`src/rtl/stream_rr_arbiter_pkg.sv`:
```
// Shared helpers for the round-robin stream arbiter.
// Index arithmetic here is modulo the requester count, not modulo 2^width.
package stream_rr_arbiter_pkg;

   function automatic int unsigned wrap_inc(input int unsigned idx, input int unsigned n);
      return (idx + 1 >= n) ? 0 : idx + 1;
   endfunction

endpackage

```
`src/rtl/stream_rr_arbiter_rr_priority_encoder.sv`:
```
// Combinational round-robin priority encoder: first set request at or after
// prio_i, wrapping at p_width (non-power-of-two widths wrap correctly).
module RRPriorityEncoder
   import stream_rr_arbiter_pkg::*;
#(
   parameter int unsigned p_width = 4
) (
   input  logic [p_width-1:0]         req_i,
   input  logic [$clog2(p_width)-1:0] prio_i,
   output logic [p_width-1:0]         gnt_o,
   output logic [$clog2(p_width)-1:0] gnt_idx_o,
   output logic                       any_o
);

   localparam int unsigned IW = $clog2(p_width);

   int unsigned scan_idx;
   logic        found;

   always_comb begin
      gnt_o     = '0;
      gnt_idx_o = '0;
      found     = 1'b0;
      scan_idx  = 32'(prio_i);
      for (int k = 0; k < p_width; k++) begin
         if (!found && req_i[IW'(scan_idx)]) begin
            found                 = 1'b1;
            gnt_o[IW'(scan_idx)]  = 1'b1;
            gnt_idx_o             = IW'(scan_idx);
         end
         scan_idx = wrap_inc(scan_idx, p_width);
      end
      any_o = found;
   end

endmodule

```
`src/rtl/stream_rr_arbiter.sv`:
```
// Round-robin arbiter merging p_num_req valid/ready streams into one, with
// zero-latency forwarding and a grant lock held across back-pressure.
module stream_rr_arbiter
   import stream_rr_arbiter_pkg::*;
#(
   parameter type         t_msg     = logic [31:0],
   parameter int unsigned p_num_req = 4
) (
   input  logic                         clk,
   input  logic                         rst,
   input  t_msg                         req_msg_i [p_num_req],
   input  logic [p_num_req-1:0]         req_val_i,
   output logic [p_num_req-1:0]         req_rdy_o,
   output t_msg                         gnt_msg_o,
   output logic                         gnt_val_o,
   input  logic                         gnt_rdy_i,
   output logic [$clog2(p_num_req)-1:0] gnt_id_o
);

   localparam int unsigned IDW = $clog2(p_num_req);

   logic [IDW-1:0]       prio_q, prio_d;
   logic [IDW-1:0]       lock_id_q, lock_id_d;
   logic                 locked_q, locked_d;
   logic [IDW-1:0]       arb_idx, grant_idx;
   logic [p_num_req-1:0] arb_onehot, lock_onehot, sel_onehot;
   logic                 arb_any, grant_act, xfer, stall;

   RRPriorityEncoder #(.p_width(p_num_req)) u_enc (
      .req_i     (req_val_i),
      .prio_i    (prio_q),
      .gnt_o     (arb_onehot),
      .gnt_idx_o (arb_idx),
      .any_o     (arb_any)
   );

   // While locked the grant ignores every other val, even if the owner drops its own.
   assign grant_idx  = locked_q ? lock_id_q : arb_idx;
   assign sel_onehot = locked_q ? lock_onehot : arb_onehot;
   assign grant_act  = !rst && (locked_q || arb_any);

   assign gnt_val_o = grant_act && req_val_i[grant_idx];
   assign gnt_msg_o = req_msg_i[grant_idx];
   assign gnt_id_o  = rst ? '0 : grant_idx;

   genvar gi;
   generate
      for (gi = 0; gi < p_num_req; gi++) begin : g_fanout
         assign lock_onehot[gi] = (lock_id_q == IDW'(gi));
         assign req_rdy_o[gi]   = grant_act && sel_onehot[gi] && gnt_rdy_i;
      end
   endgenerate

   assign xfer  = gnt_val_o && gnt_rdy_i;
   assign stall = gnt_val_o && !gnt_rdy_i;

   always_comb begin
      prio_d    = prio_q;
      locked_d  = locked_q;
      lock_id_d = lock_id_q;
      if (xfer) begin
         prio_d   = IDW'(wrap_inc(32'(grant_idx), p_num_req));
         locked_d = 1'b0;
      end else if (stall && !locked_q) begin
         locked_d  = 1'b1;
         lock_id_d = grant_idx;
      end
   end

   always_ff @(posedge clk) begin
      if (rst) begin
         prio_q    <= '0;
         locked_q  <= 1'b0;
         lock_id_q <= '0;
      end else begin
         prio_q    <= prio_d;
         locked_q  <= locked_d;
         lock_id_q <= lock_id_d;
      end
   end

endmodule

```
`config.mk`:
```
export PLATFORM = asap7
export DESIGN_NAME = stream_rr_arbiter
export DESIGN_NICKNAME = d
export VERILOG_FILES = /design/src/rtl/stream_rr_arbiter_pkg.sv /design/src/rtl/stream_rr_arbiter_rr_priority_encoder.sv /design/src/rtl/stream_rr_arbiter.sv
export SDC_FILE = /design/constraint.sdc
export NUM_CORES = 1
export LEC_CHECK = 0
export ABC_AREA = 1
export BUFFER_PORTS_ARGS = -buffer_cell BUFx2_ASAP7_75t_R
export CAP_MARGIN = 5
export CORE_MARGIN = 1.5
export CORE_UTILIZATION = 35
export CORNER = TC
export CTS_CLUSTER_DIAMETER = 5
export DETAILED_ROUTE_END_ITERATION = 12
export PLACE_DENSITY = 0.71
export SETUP_SLACK_MARGIN = 40.0
export SYNTH_ARGS = -nofsm -noshare
export SYNTH_HDL_FRONTEND = slang
export SYNTH_SLANG_ARGS = --single-unit
```
`constraint.sdc`:
```
# times in ps, capacitances in fF
create_clock -name clk -period 690 [get_ports clk]
set_input_delay 138 -clock clk [delete_from_list [all_inputs] [get_ports clk]]
set_output_delay 138 -clock clk [all_outputs]
set_load 5 [all_outputs]
```
* Word-level counts from Yosys, hierarchy flattened
Index checks and enable logic that the tools add are counted.
Storage, ports and cells: logic and storage cells 99, register bits after elaboration 5
Cells by class: reduce and logical (&&, ||, !) cells 30, bitwise operators 5, $lt $le $gt $ge 14, eq/ne operators 3, mux-type cells 40, $add $sub $neg 4
Operators by type and width (count):
- $mux 32 | 4
- $ge 32x3->1 const B | 3
- $add 32x1->32 const B | 2
- $bmux 32 s2 | 1
- $logic_and 1x1->1 | 20
- $mux 4 | 5
- $mux 2 | 8
- $lt 2x3->1 const B | 5
- $mux 1 | 13
- $or 4x4->4 | 3
- $bmux 1 s2 | 5
- $demux 1 s2 | 4
- $ge 2x1->1 const B | 4
- $add 2x1->3 const B | 2
- $ge 3x3->1 const B | 2
- $logic_not 1->1 | 6
- $eq 2x2->1 const B | 2
- $not 2->3 | 1
- $eq 2x1->1 const B | 1
- $logic_not 2->1 | 1
- $reduce_and 2->1 | 1
- $reduce_or 2->1 | 1
- $logic_or 1x1->1 | 1
- $not 1->1 | 1

* Longest topological paths before layout
Gate-level depths: netlist (run 1).
depth after elaboration 20, mapped depth 16

* Modules after synthesis
Synthesis (run 1) repeated with hierarchy kept, for this count alone.
Second synthesis, totals: cell total of the unflattened synthesis 323, area total of the unflattened synthesis 31.668 µm²
Modules (own cells, without submodules):
- stream_rr_arbiter | sequential area each 1.458 µm², instances 1, cells each 251, area an instance 23.620 µm²
- RRPriorityEncoder | sequential area each 0.000 µm², instances 1, cells each 72, area an instance 8.048 µm²

* Worst setup path after synthesis (run 1)
Ideal clock, no wire load.
path type input-to-output, start in req_val_i[1], end out gnt_msg_o[22] (netlist name), buffers on the path 2, data required time 552.0 ps, stages on the path 13, arrival 437.3 ps, slack 114.7 ps, path through INVx1 -> NOR2x1 -> OA21x2 -> NOR2x1 -> INVx2 -> NOR2x1 -> AO21x1 -> OAI21x1 -> BUFx6f -> NOR2x1 -> BUFx2 -> AO22x1 -> AO21x1
RTL lines:
- start: declaration | line stream_rr_arbiter.sv:12 | input logic [p_num_req-1:0] req_val_i,
- end: declaration | line stream_rr_arbiter.sv:14 | output t_msg gnt_msg_o,

==> metrics.md, run 1 <==
| Metric | Value |
|---|---|
| First-pass GRT wire length | 1630 µm |
| Slew Limit Fails | 0 |
| Grt ovf | 0 |
| Yosys cell types | 24 |
| M4 wire len | 205 µm |
| GRT Total Usage | 8.93% |
| Post-CTS Hold Buffers | 0 |
| R2R Path End | locked_q |
| Final WL | 1110 µm |
| Number of global-route vias before repair | 3238 |
| Hold Path Cell Cnt | 3 |
| Max cap viols | 0 |
| Count leader, synth | AO21x1 |
| Root buffer cell | BUFx2 |
| Mapped Cells | 283 |
| HP Start | lock_id_q[1] |
| RePlAce Congestion | 0.552 |
| Tcrit/Tclk final | 91.5% |
| Worst Hold Path EP | lock_id_q[1] |
| Synth Flop Type | DFFHQNx1 |
| Diode count | 0 |
| Clk_skew | 1.61 ps |
| Status | complete, no violations |
| Worst Path Arrival | 493 ps |
| CTS clk-pin slew, worst paths | 12 ps |
| Area share of the largest cell type after synthesis | 20.9% |
| Register area share after synthesis | 5.19% |
| Flop-to-flop setup slack | 228 ps |
| Top post-synthesis cells by count | 67 x AO21x1, 35 x AND2x2, 31 x AO22x1 |
| Asr flop ratio synth | 0% |
| Syn nets | 418 |
| Slowest CP cell | AO22x1 |
| Top cells by area, synth | AO21x1 21%, AO22x1 14%, AND2x2 11%, OAI21x1 8.7%, NOR2x1 7.8% |
| Drt first pass iters | 2 |
| Hold Crit Class | register to register |
| Max Clk Rate | 1580 MHz |
| CP max stage delay | 39 ps |
| CTS Buf Count | 3 |
| I/O pins | 174 |
| Clk sink count | 5 |
| Post-Syn Area | 28.1 µm² |
| Seq cells post-synth | 5 |
| Worst Setup End Kind | output pin |
| Port bufs | 173 |
| CTS tree | built |
| RSZ-0062 raised after global routing | no |
| H-Tree Level Count | 1 |
| Hold_ws | 71.2 ps |
| Via count | 3394 |
| Relative slew slack | 66.9% |
| Ratio of cells with drive above 1 in the final layout | 53.1% |
| Syn avg cell area | 0.0992 µm² |
| M3 WL post-DR | 426 µm |
| Fin. Hold Viols | 0 |
| WP data required | 552 ps |
| Die extent in x | 12.0 µm |
| Vias/cell | 6.58 |
| Largest net degree at the start of global routing | 32 |
| Post-Layout Cell Count | 516 |
| Row cnt | 32 |
| Yosys warnings | 1 |
| Period minus WS final | 631 ps |
| Routed len/inst | 2.16 µm |
| Fill cell count | 492 |
| Post-DP HPWL | 965 µm |
| DRC viols | 0 |
| Worst Tran Pin Value | 106 ps |
| Worst setup path category | primary input to output pin |
| Nets | 588 |
| Initial DRC Count | 65 |
| Critical-path cell list | BUFx2 > INVx1 > NOR2x1 > OA21x2 > NOR2x1 > INVx2 > NOR2x2 > AO21x1 > OAI21x1 > INVx2 > NAND2x2 > INVx4 > AO22x1 > AO21x1 > BUFx2 |
| Core Footprint | 77.0 µm² |
| M2 WL | 360 µm |
| # setup viols final | 0 |
| Area Overhead vs Synth | 50.4% |
| Critical Path Start Type | primary input |
| Crit Reg-Reg Startpoint | prio_q[0] |
| Placed cell count | 508 |
| Worst-Skew Late Latency | 35 ps |
| Die area | 143 µm² |
| Total negative slack | 0 ps |
| Largest buffer count on any clock path | 2 |
| Cell taking the most area after synthesis | AO21x1 |
| Antenna-violating nets left | 0 |
| Initial Utilization | 36.5% |
| Die height | 12.0 µm |
| Crit-path max FO | 31 |
| Reg2Reg Depth | 15 |
## layout by cell type, fill, tap and decap left out, drive strengths merged, types with 2 or more instances in the layout
master	n
OAI21	21
NAND2	19
OA21	4
AND3	3
BUF	191
AO21	67
AO221	2
DFFHQN	5
AND2	35
AOI21	15
NOR2	26
AO22	31
AND4	2
INV	25
NAND3	3
## worst max-delay path, delay by kind of cell
family	cells	cell delay [ps]
AO/OA/AOI/OAI	5	140
buffers and inverters	6	130
AND/OR/NAND/NOR	4	77
## area by class of cell
type	instances	area, µm²	area share (%)
multi-input combinational	231	23.5	55.6
inverter	25	1.21	2.87
timing repair buffer	187	13.9	33.0
tap	64	1.87	4.42
sequential	5	1.46	3.45
clock buffer	4	0.292	0.690
## worst max path at each step
stage | from | end
final | req_val_i[1] | gnt_msg_o[0]
after global routing | req_val_i[1] | gnt_msg_o[0]
after CTS | req_val_i[1] | gnt_msg_o[25]
after detailed placement | req_val_i[1] | gnt_msg_o[0]
after global placement | req_val_i[1] | gnt_msg_o[0]
after floorplan | req_val_i[1] | gnt_msg_o[22]
## stage by stage
| step | utilization (%) | area (µm²) | setup slack, ps |
|---|---|---|---|
| after global routing | 54.9 | 42.2 | 41.3 |
| after detailed placement | 53.8 | 41.4 | 32.8 |
| after CTS | 54.2 | 41.8 | 40.3 |
| after floorplan | - | 28.1 | 115 |
| final | 54.9 | 42.2 | 58.8 |
| after global placement | 53.8 | 41.4 | 40.3 |
## cell families after synthesis
group / Yosys count / synth area share [%]
AND/OR/NAND/NOR: 89 / 29.5
buffers and inverters: 47 / 11.4
XOR/XNOR: 2 / 1.14
AO/OA/AOI/OAI: 140 / 52.8
flip-flops: 5 / 5.19
## state kept, by name, indices dropped and copies added, names as in the netlist
name / cells
locked_q: 1
prio_q: 2
lock_id_q: 2
## repair_timing
action | 4_1_cts | 5_1_grt
gates resized for setup | 2 | 4
setup buffers | 0 | 4
pin swaps | 0 | 0
setup endpoints to repair | 31 | 31
## metal layers
layer  GRT usage [%]  part of all wire [%]  vias up
M1                 -                     -     1325
M2              19.3                    32     1671
M3              15.8                    38      308
M4              4.15                    18       90
M5              4.77                    11        0
M6                 0                     0        0
M7                 0                     0        -
Power of run 1 is not shown: default switching activity piles up to over one toggle a cycle in this logic, so the estimate is an artifact.
==> run 2, diff against run 1 <==
--- a/config.mk
+++ b/config.mk
@@ -7,14 +7,15 @@
 export LEC_CHECK = 0
 export ABC_AREA = 1
 export BUFFER_PORTS_ARGS = -buffer_cell BUFx2_ASAP7_75t_R
-export CAP_MARGIN = 5
 export CORE_MARGIN = 1.5
 export CORE_UTILIZATION = 35
 export CORNER = TC
 export CTS_CLUSTER_DIAMETER = 5
 export DETAILED_ROUTE_END_ITERATION = 12
-export PLACE_DENSITY = 0.71
+export PLACE_DENSITY = 0.69
 export SETUP_SLACK_MARGIN = 40.0
 export SYNTH_ARGS = -nofsm -noshare
 export SYNTH_HDL_FRONTEND = slang
+export SYNTH_HIERARCHICAL = 1
+export SYNTH_MINIMUM_KEEP_SIZE = 0
 export SYNTH_SLANG_ARGS = --single-unit
==> metrics.md, run 2 <==
| Metric | Value |
|---|---|
| Status | complete, no violations |
| Top post-synthesis cells by count | 133 x AO21x1, 39 x AND2x2, 20 x AOI21x1 |
| First-pass GRT wire length | 1700 µm |
| M4 wire len | 226 µm |
| Drt first pass iters | 4 |
| Synth Flop Type | DFFHQNx1 |
| GRT Total Usage | 8.32% |
| Die height | 12.5 µm |
| Largest net degree at the start of global routing | 37 |
| Diode count | 0 |
| Register area share after synthesis | 4.60% |
| DRC viols | 0 |
| GR Util M2 | 18.6% |
| Max cap viols | 0 |
| Period minus WS final | 642 ps |
| Delay-heaviest family, CP | simple AND/OR/NAND/NOR gates |
| Largest buffer count on any clock path | 2 |
| Most common cell after layout, fill and taps aside | BUFx2 |
| Number of global-route vias before repair | 3405 |
| Seq cells post-synth | 5 |
| RePlAce Congestion | 0.557 |
| Die extent in x | 12.5 µm |
| H-Tree Level Count | 1 |
| Slew Limit Fails | 0 |
| Vias/cell | 6.45 |
| Grt M4 use | 4.38% |
| Root buffer cell | BUFx2 |
| Nets | 633 |
| M2 WL | 367 µm |
| Fill cell count | 506 |
| Syn avg cell area | 0.0980 µm² |
| Relative slew slack | 64.1% |
| CTS Buf Count | 3 |
| Cell taking the most area after synthesis | AO21x1 |
| Routed len/inst | 2.06 µm |
| Antenna-violating nets left | 0 |
| Ratio of cells with drive above 1 in the final layout | 52.9% |
| Critical-path cell list | BUFx2 > AND2x2 > OAI21x1 > NAND2x2 > NOR3x2 > BUFx6f > NAND2x1 > NAND3x1 > AOI21x1 > INVx4 > AO21x1 > AO21x1 > AND2x2 > BUFx2 |
| Syn nets | 458 |
| WP data required | 552 ps |
| Post-CTS Hold Buffers | 0 |
| Slowest CP cell | NAND2x2 |
| Die area | 157 µm² |
| I/O pins | 174 |
| Total negative slack | 0 ps |
| Worst setup path category | primary input to output pin |
| Most frequent cells in the layout | 177 x BUFx2, 133 x AO21x1, 39 x AND2x2 |
| Core Footprint | 86.8 µm² |
| Post-Syn Area | 31.7 µm² |
| Post-DP HPWL | 937 µm |
| Worst Setup End Kind | output pin |
| Asr flop ratio synth | 0% |
| Grt ovf | 0 |
| Worst Path Buf+Inv | 4 |
| Tcrit/Tclk final | 93.0% |
| Mapped Cells | 323 |
| Clk sink count | 5 |
| Area Overhead vs Synth | 48.5% |
| Crit-path max FO | 35 |
| Row cnt | 34 |
| RSZ-0062 raised after global routing | no |
| Worst Tran Pin Value | 115 ps |
| Critical Path Start Type | primary input |
| Most Crowded Layer GR | M2 |
| Final WL | 1160 µm |
| Clk_skew | 1.82 ps |
| CP max stage delay | 36 ps |
| Count leader, synth | AO21x1 |
| Area share of the largest cell type after synthesis | 36.7% |
| GR Util M3 | 14.3% |
| CTS clk-pin slew, worst paths | 13 ps |
| Port bufs | 173 |
| Initial DRC Count | 96 |
| Worst Path Arrival | 504 ps |
| CTS tree | built |
| Worst-Skew Late Latency | 36 ps |
| Hold Crit Class | register to register |
| Max Clk Rate | 1560 MHz |
| Via count | 3643 |
| Initial Utilization | 36.5% |
| Fin. Hold Viols | 0 |
| M3 WL post-DR | 445 µm |
| Top cells by area, synth | AO21x1 37%, AND2x2 11%, AOI21x1 7.4%, OAI21x1 5.2%, NAND2x1 4.7% |
| Yosys cell types | 32 |
| # setup viols final | 0 |
| Largest regs | lock_id_q x2, prio_q x2, locked_q x1 |
| Yosys warnings | 33 |
run 2: changes by cell type after synthesis, moves of 3 or more:
cell     previous run  this run
OAI21x1            21        14
NAND3x1             3         9
NOR2x1             25        12
AOI21x1            15        20
AND2x2             35        39
NOR2x2              1         4
AO21x1             67       133
AO22x1             31         1
run 2: final cells by class:
cell class                      instances  area (µm²)  share of cell area, %
Tap cell                               68        1.98                   4.22
Timing Repair Buffer                  196        15.3                   32.6
Inverter                               23        1.17                   2.48
Multi-Input combinational cell        269        26.8                   57.0
Sequential cell                         5        1.46                   3.10
Clock buffer                            4       0.292                  0.620
run 2: what timing repair did:
item                       4_1_cts  5_1_grt
gates cloned                     1        0
hold endpoints to repair         0        0
setup buffers                    0       14
pin swaps                        0        8
setup endpoints to repair       32       32
resized for setup                7       10
run 2: final timing paths:
kind	start	to	slack [ps]	depth (start not counted)
max	req_val_i[0]	gnt_msg_o[13]	48	14
min	lock_id_q[1]	lock_id_q[1]	76	3
max reg2reg	prio_q[0]	prio_q[0]	247	15
min reg2reg	lock_id_q[1]	lock_id_q[1]	76	3
run 2: metrics by stage:
| step | hold WS (ps) | worst slack (ps) | instances | utilization (%) | instance area (µm²) |
|---|---|---|---|---|---|
| floorplan | 67.0 | 95.5 | 323 | - | 31.7 |
| finish | 76.2 | 48.3 | 565 | 54.2 | 47.0 |
| global route | 80.5 | 37.1 | 565 | 54.2 | 47.0 |
| global placement | 74.4 | 37.3 | 546 | 51.4 | 44.6 |
| detailed placement | 76.7 | 31.5 | 546 | 51.4 | 44.6 |
| CTS | 76.8 | 40.8 | 551 | 52.1 | 45.2 |
run 2: cells by family after synthesis:
group / synth area share [%]
flip-flops: 4.60
buffers and inverters: 11.7
XOR/XNOR: 1.57
AO/OA/AOI/OAI: 50.9
AND/OR/NAND/NOR: 31.2
run 2: worst reg2reg max path: cells and delay by family (launching register included):
kind | cells | stage delay, ps
buf+inv | 4 | 118
compound gates | 6 | 141
simple gates | 5 | 119
flops | 1 | 53
run 2: per-layer routing:
layer / vias to the layer above / part of all wire, %
M7: - / 0
M6: 0 / 0
M5: 0 / 11
M4: 88 / 19
M3: 301 / 38
M2: 1797 / 32
M1: 1457 / -
Power of run 2 is left out for the same reason.
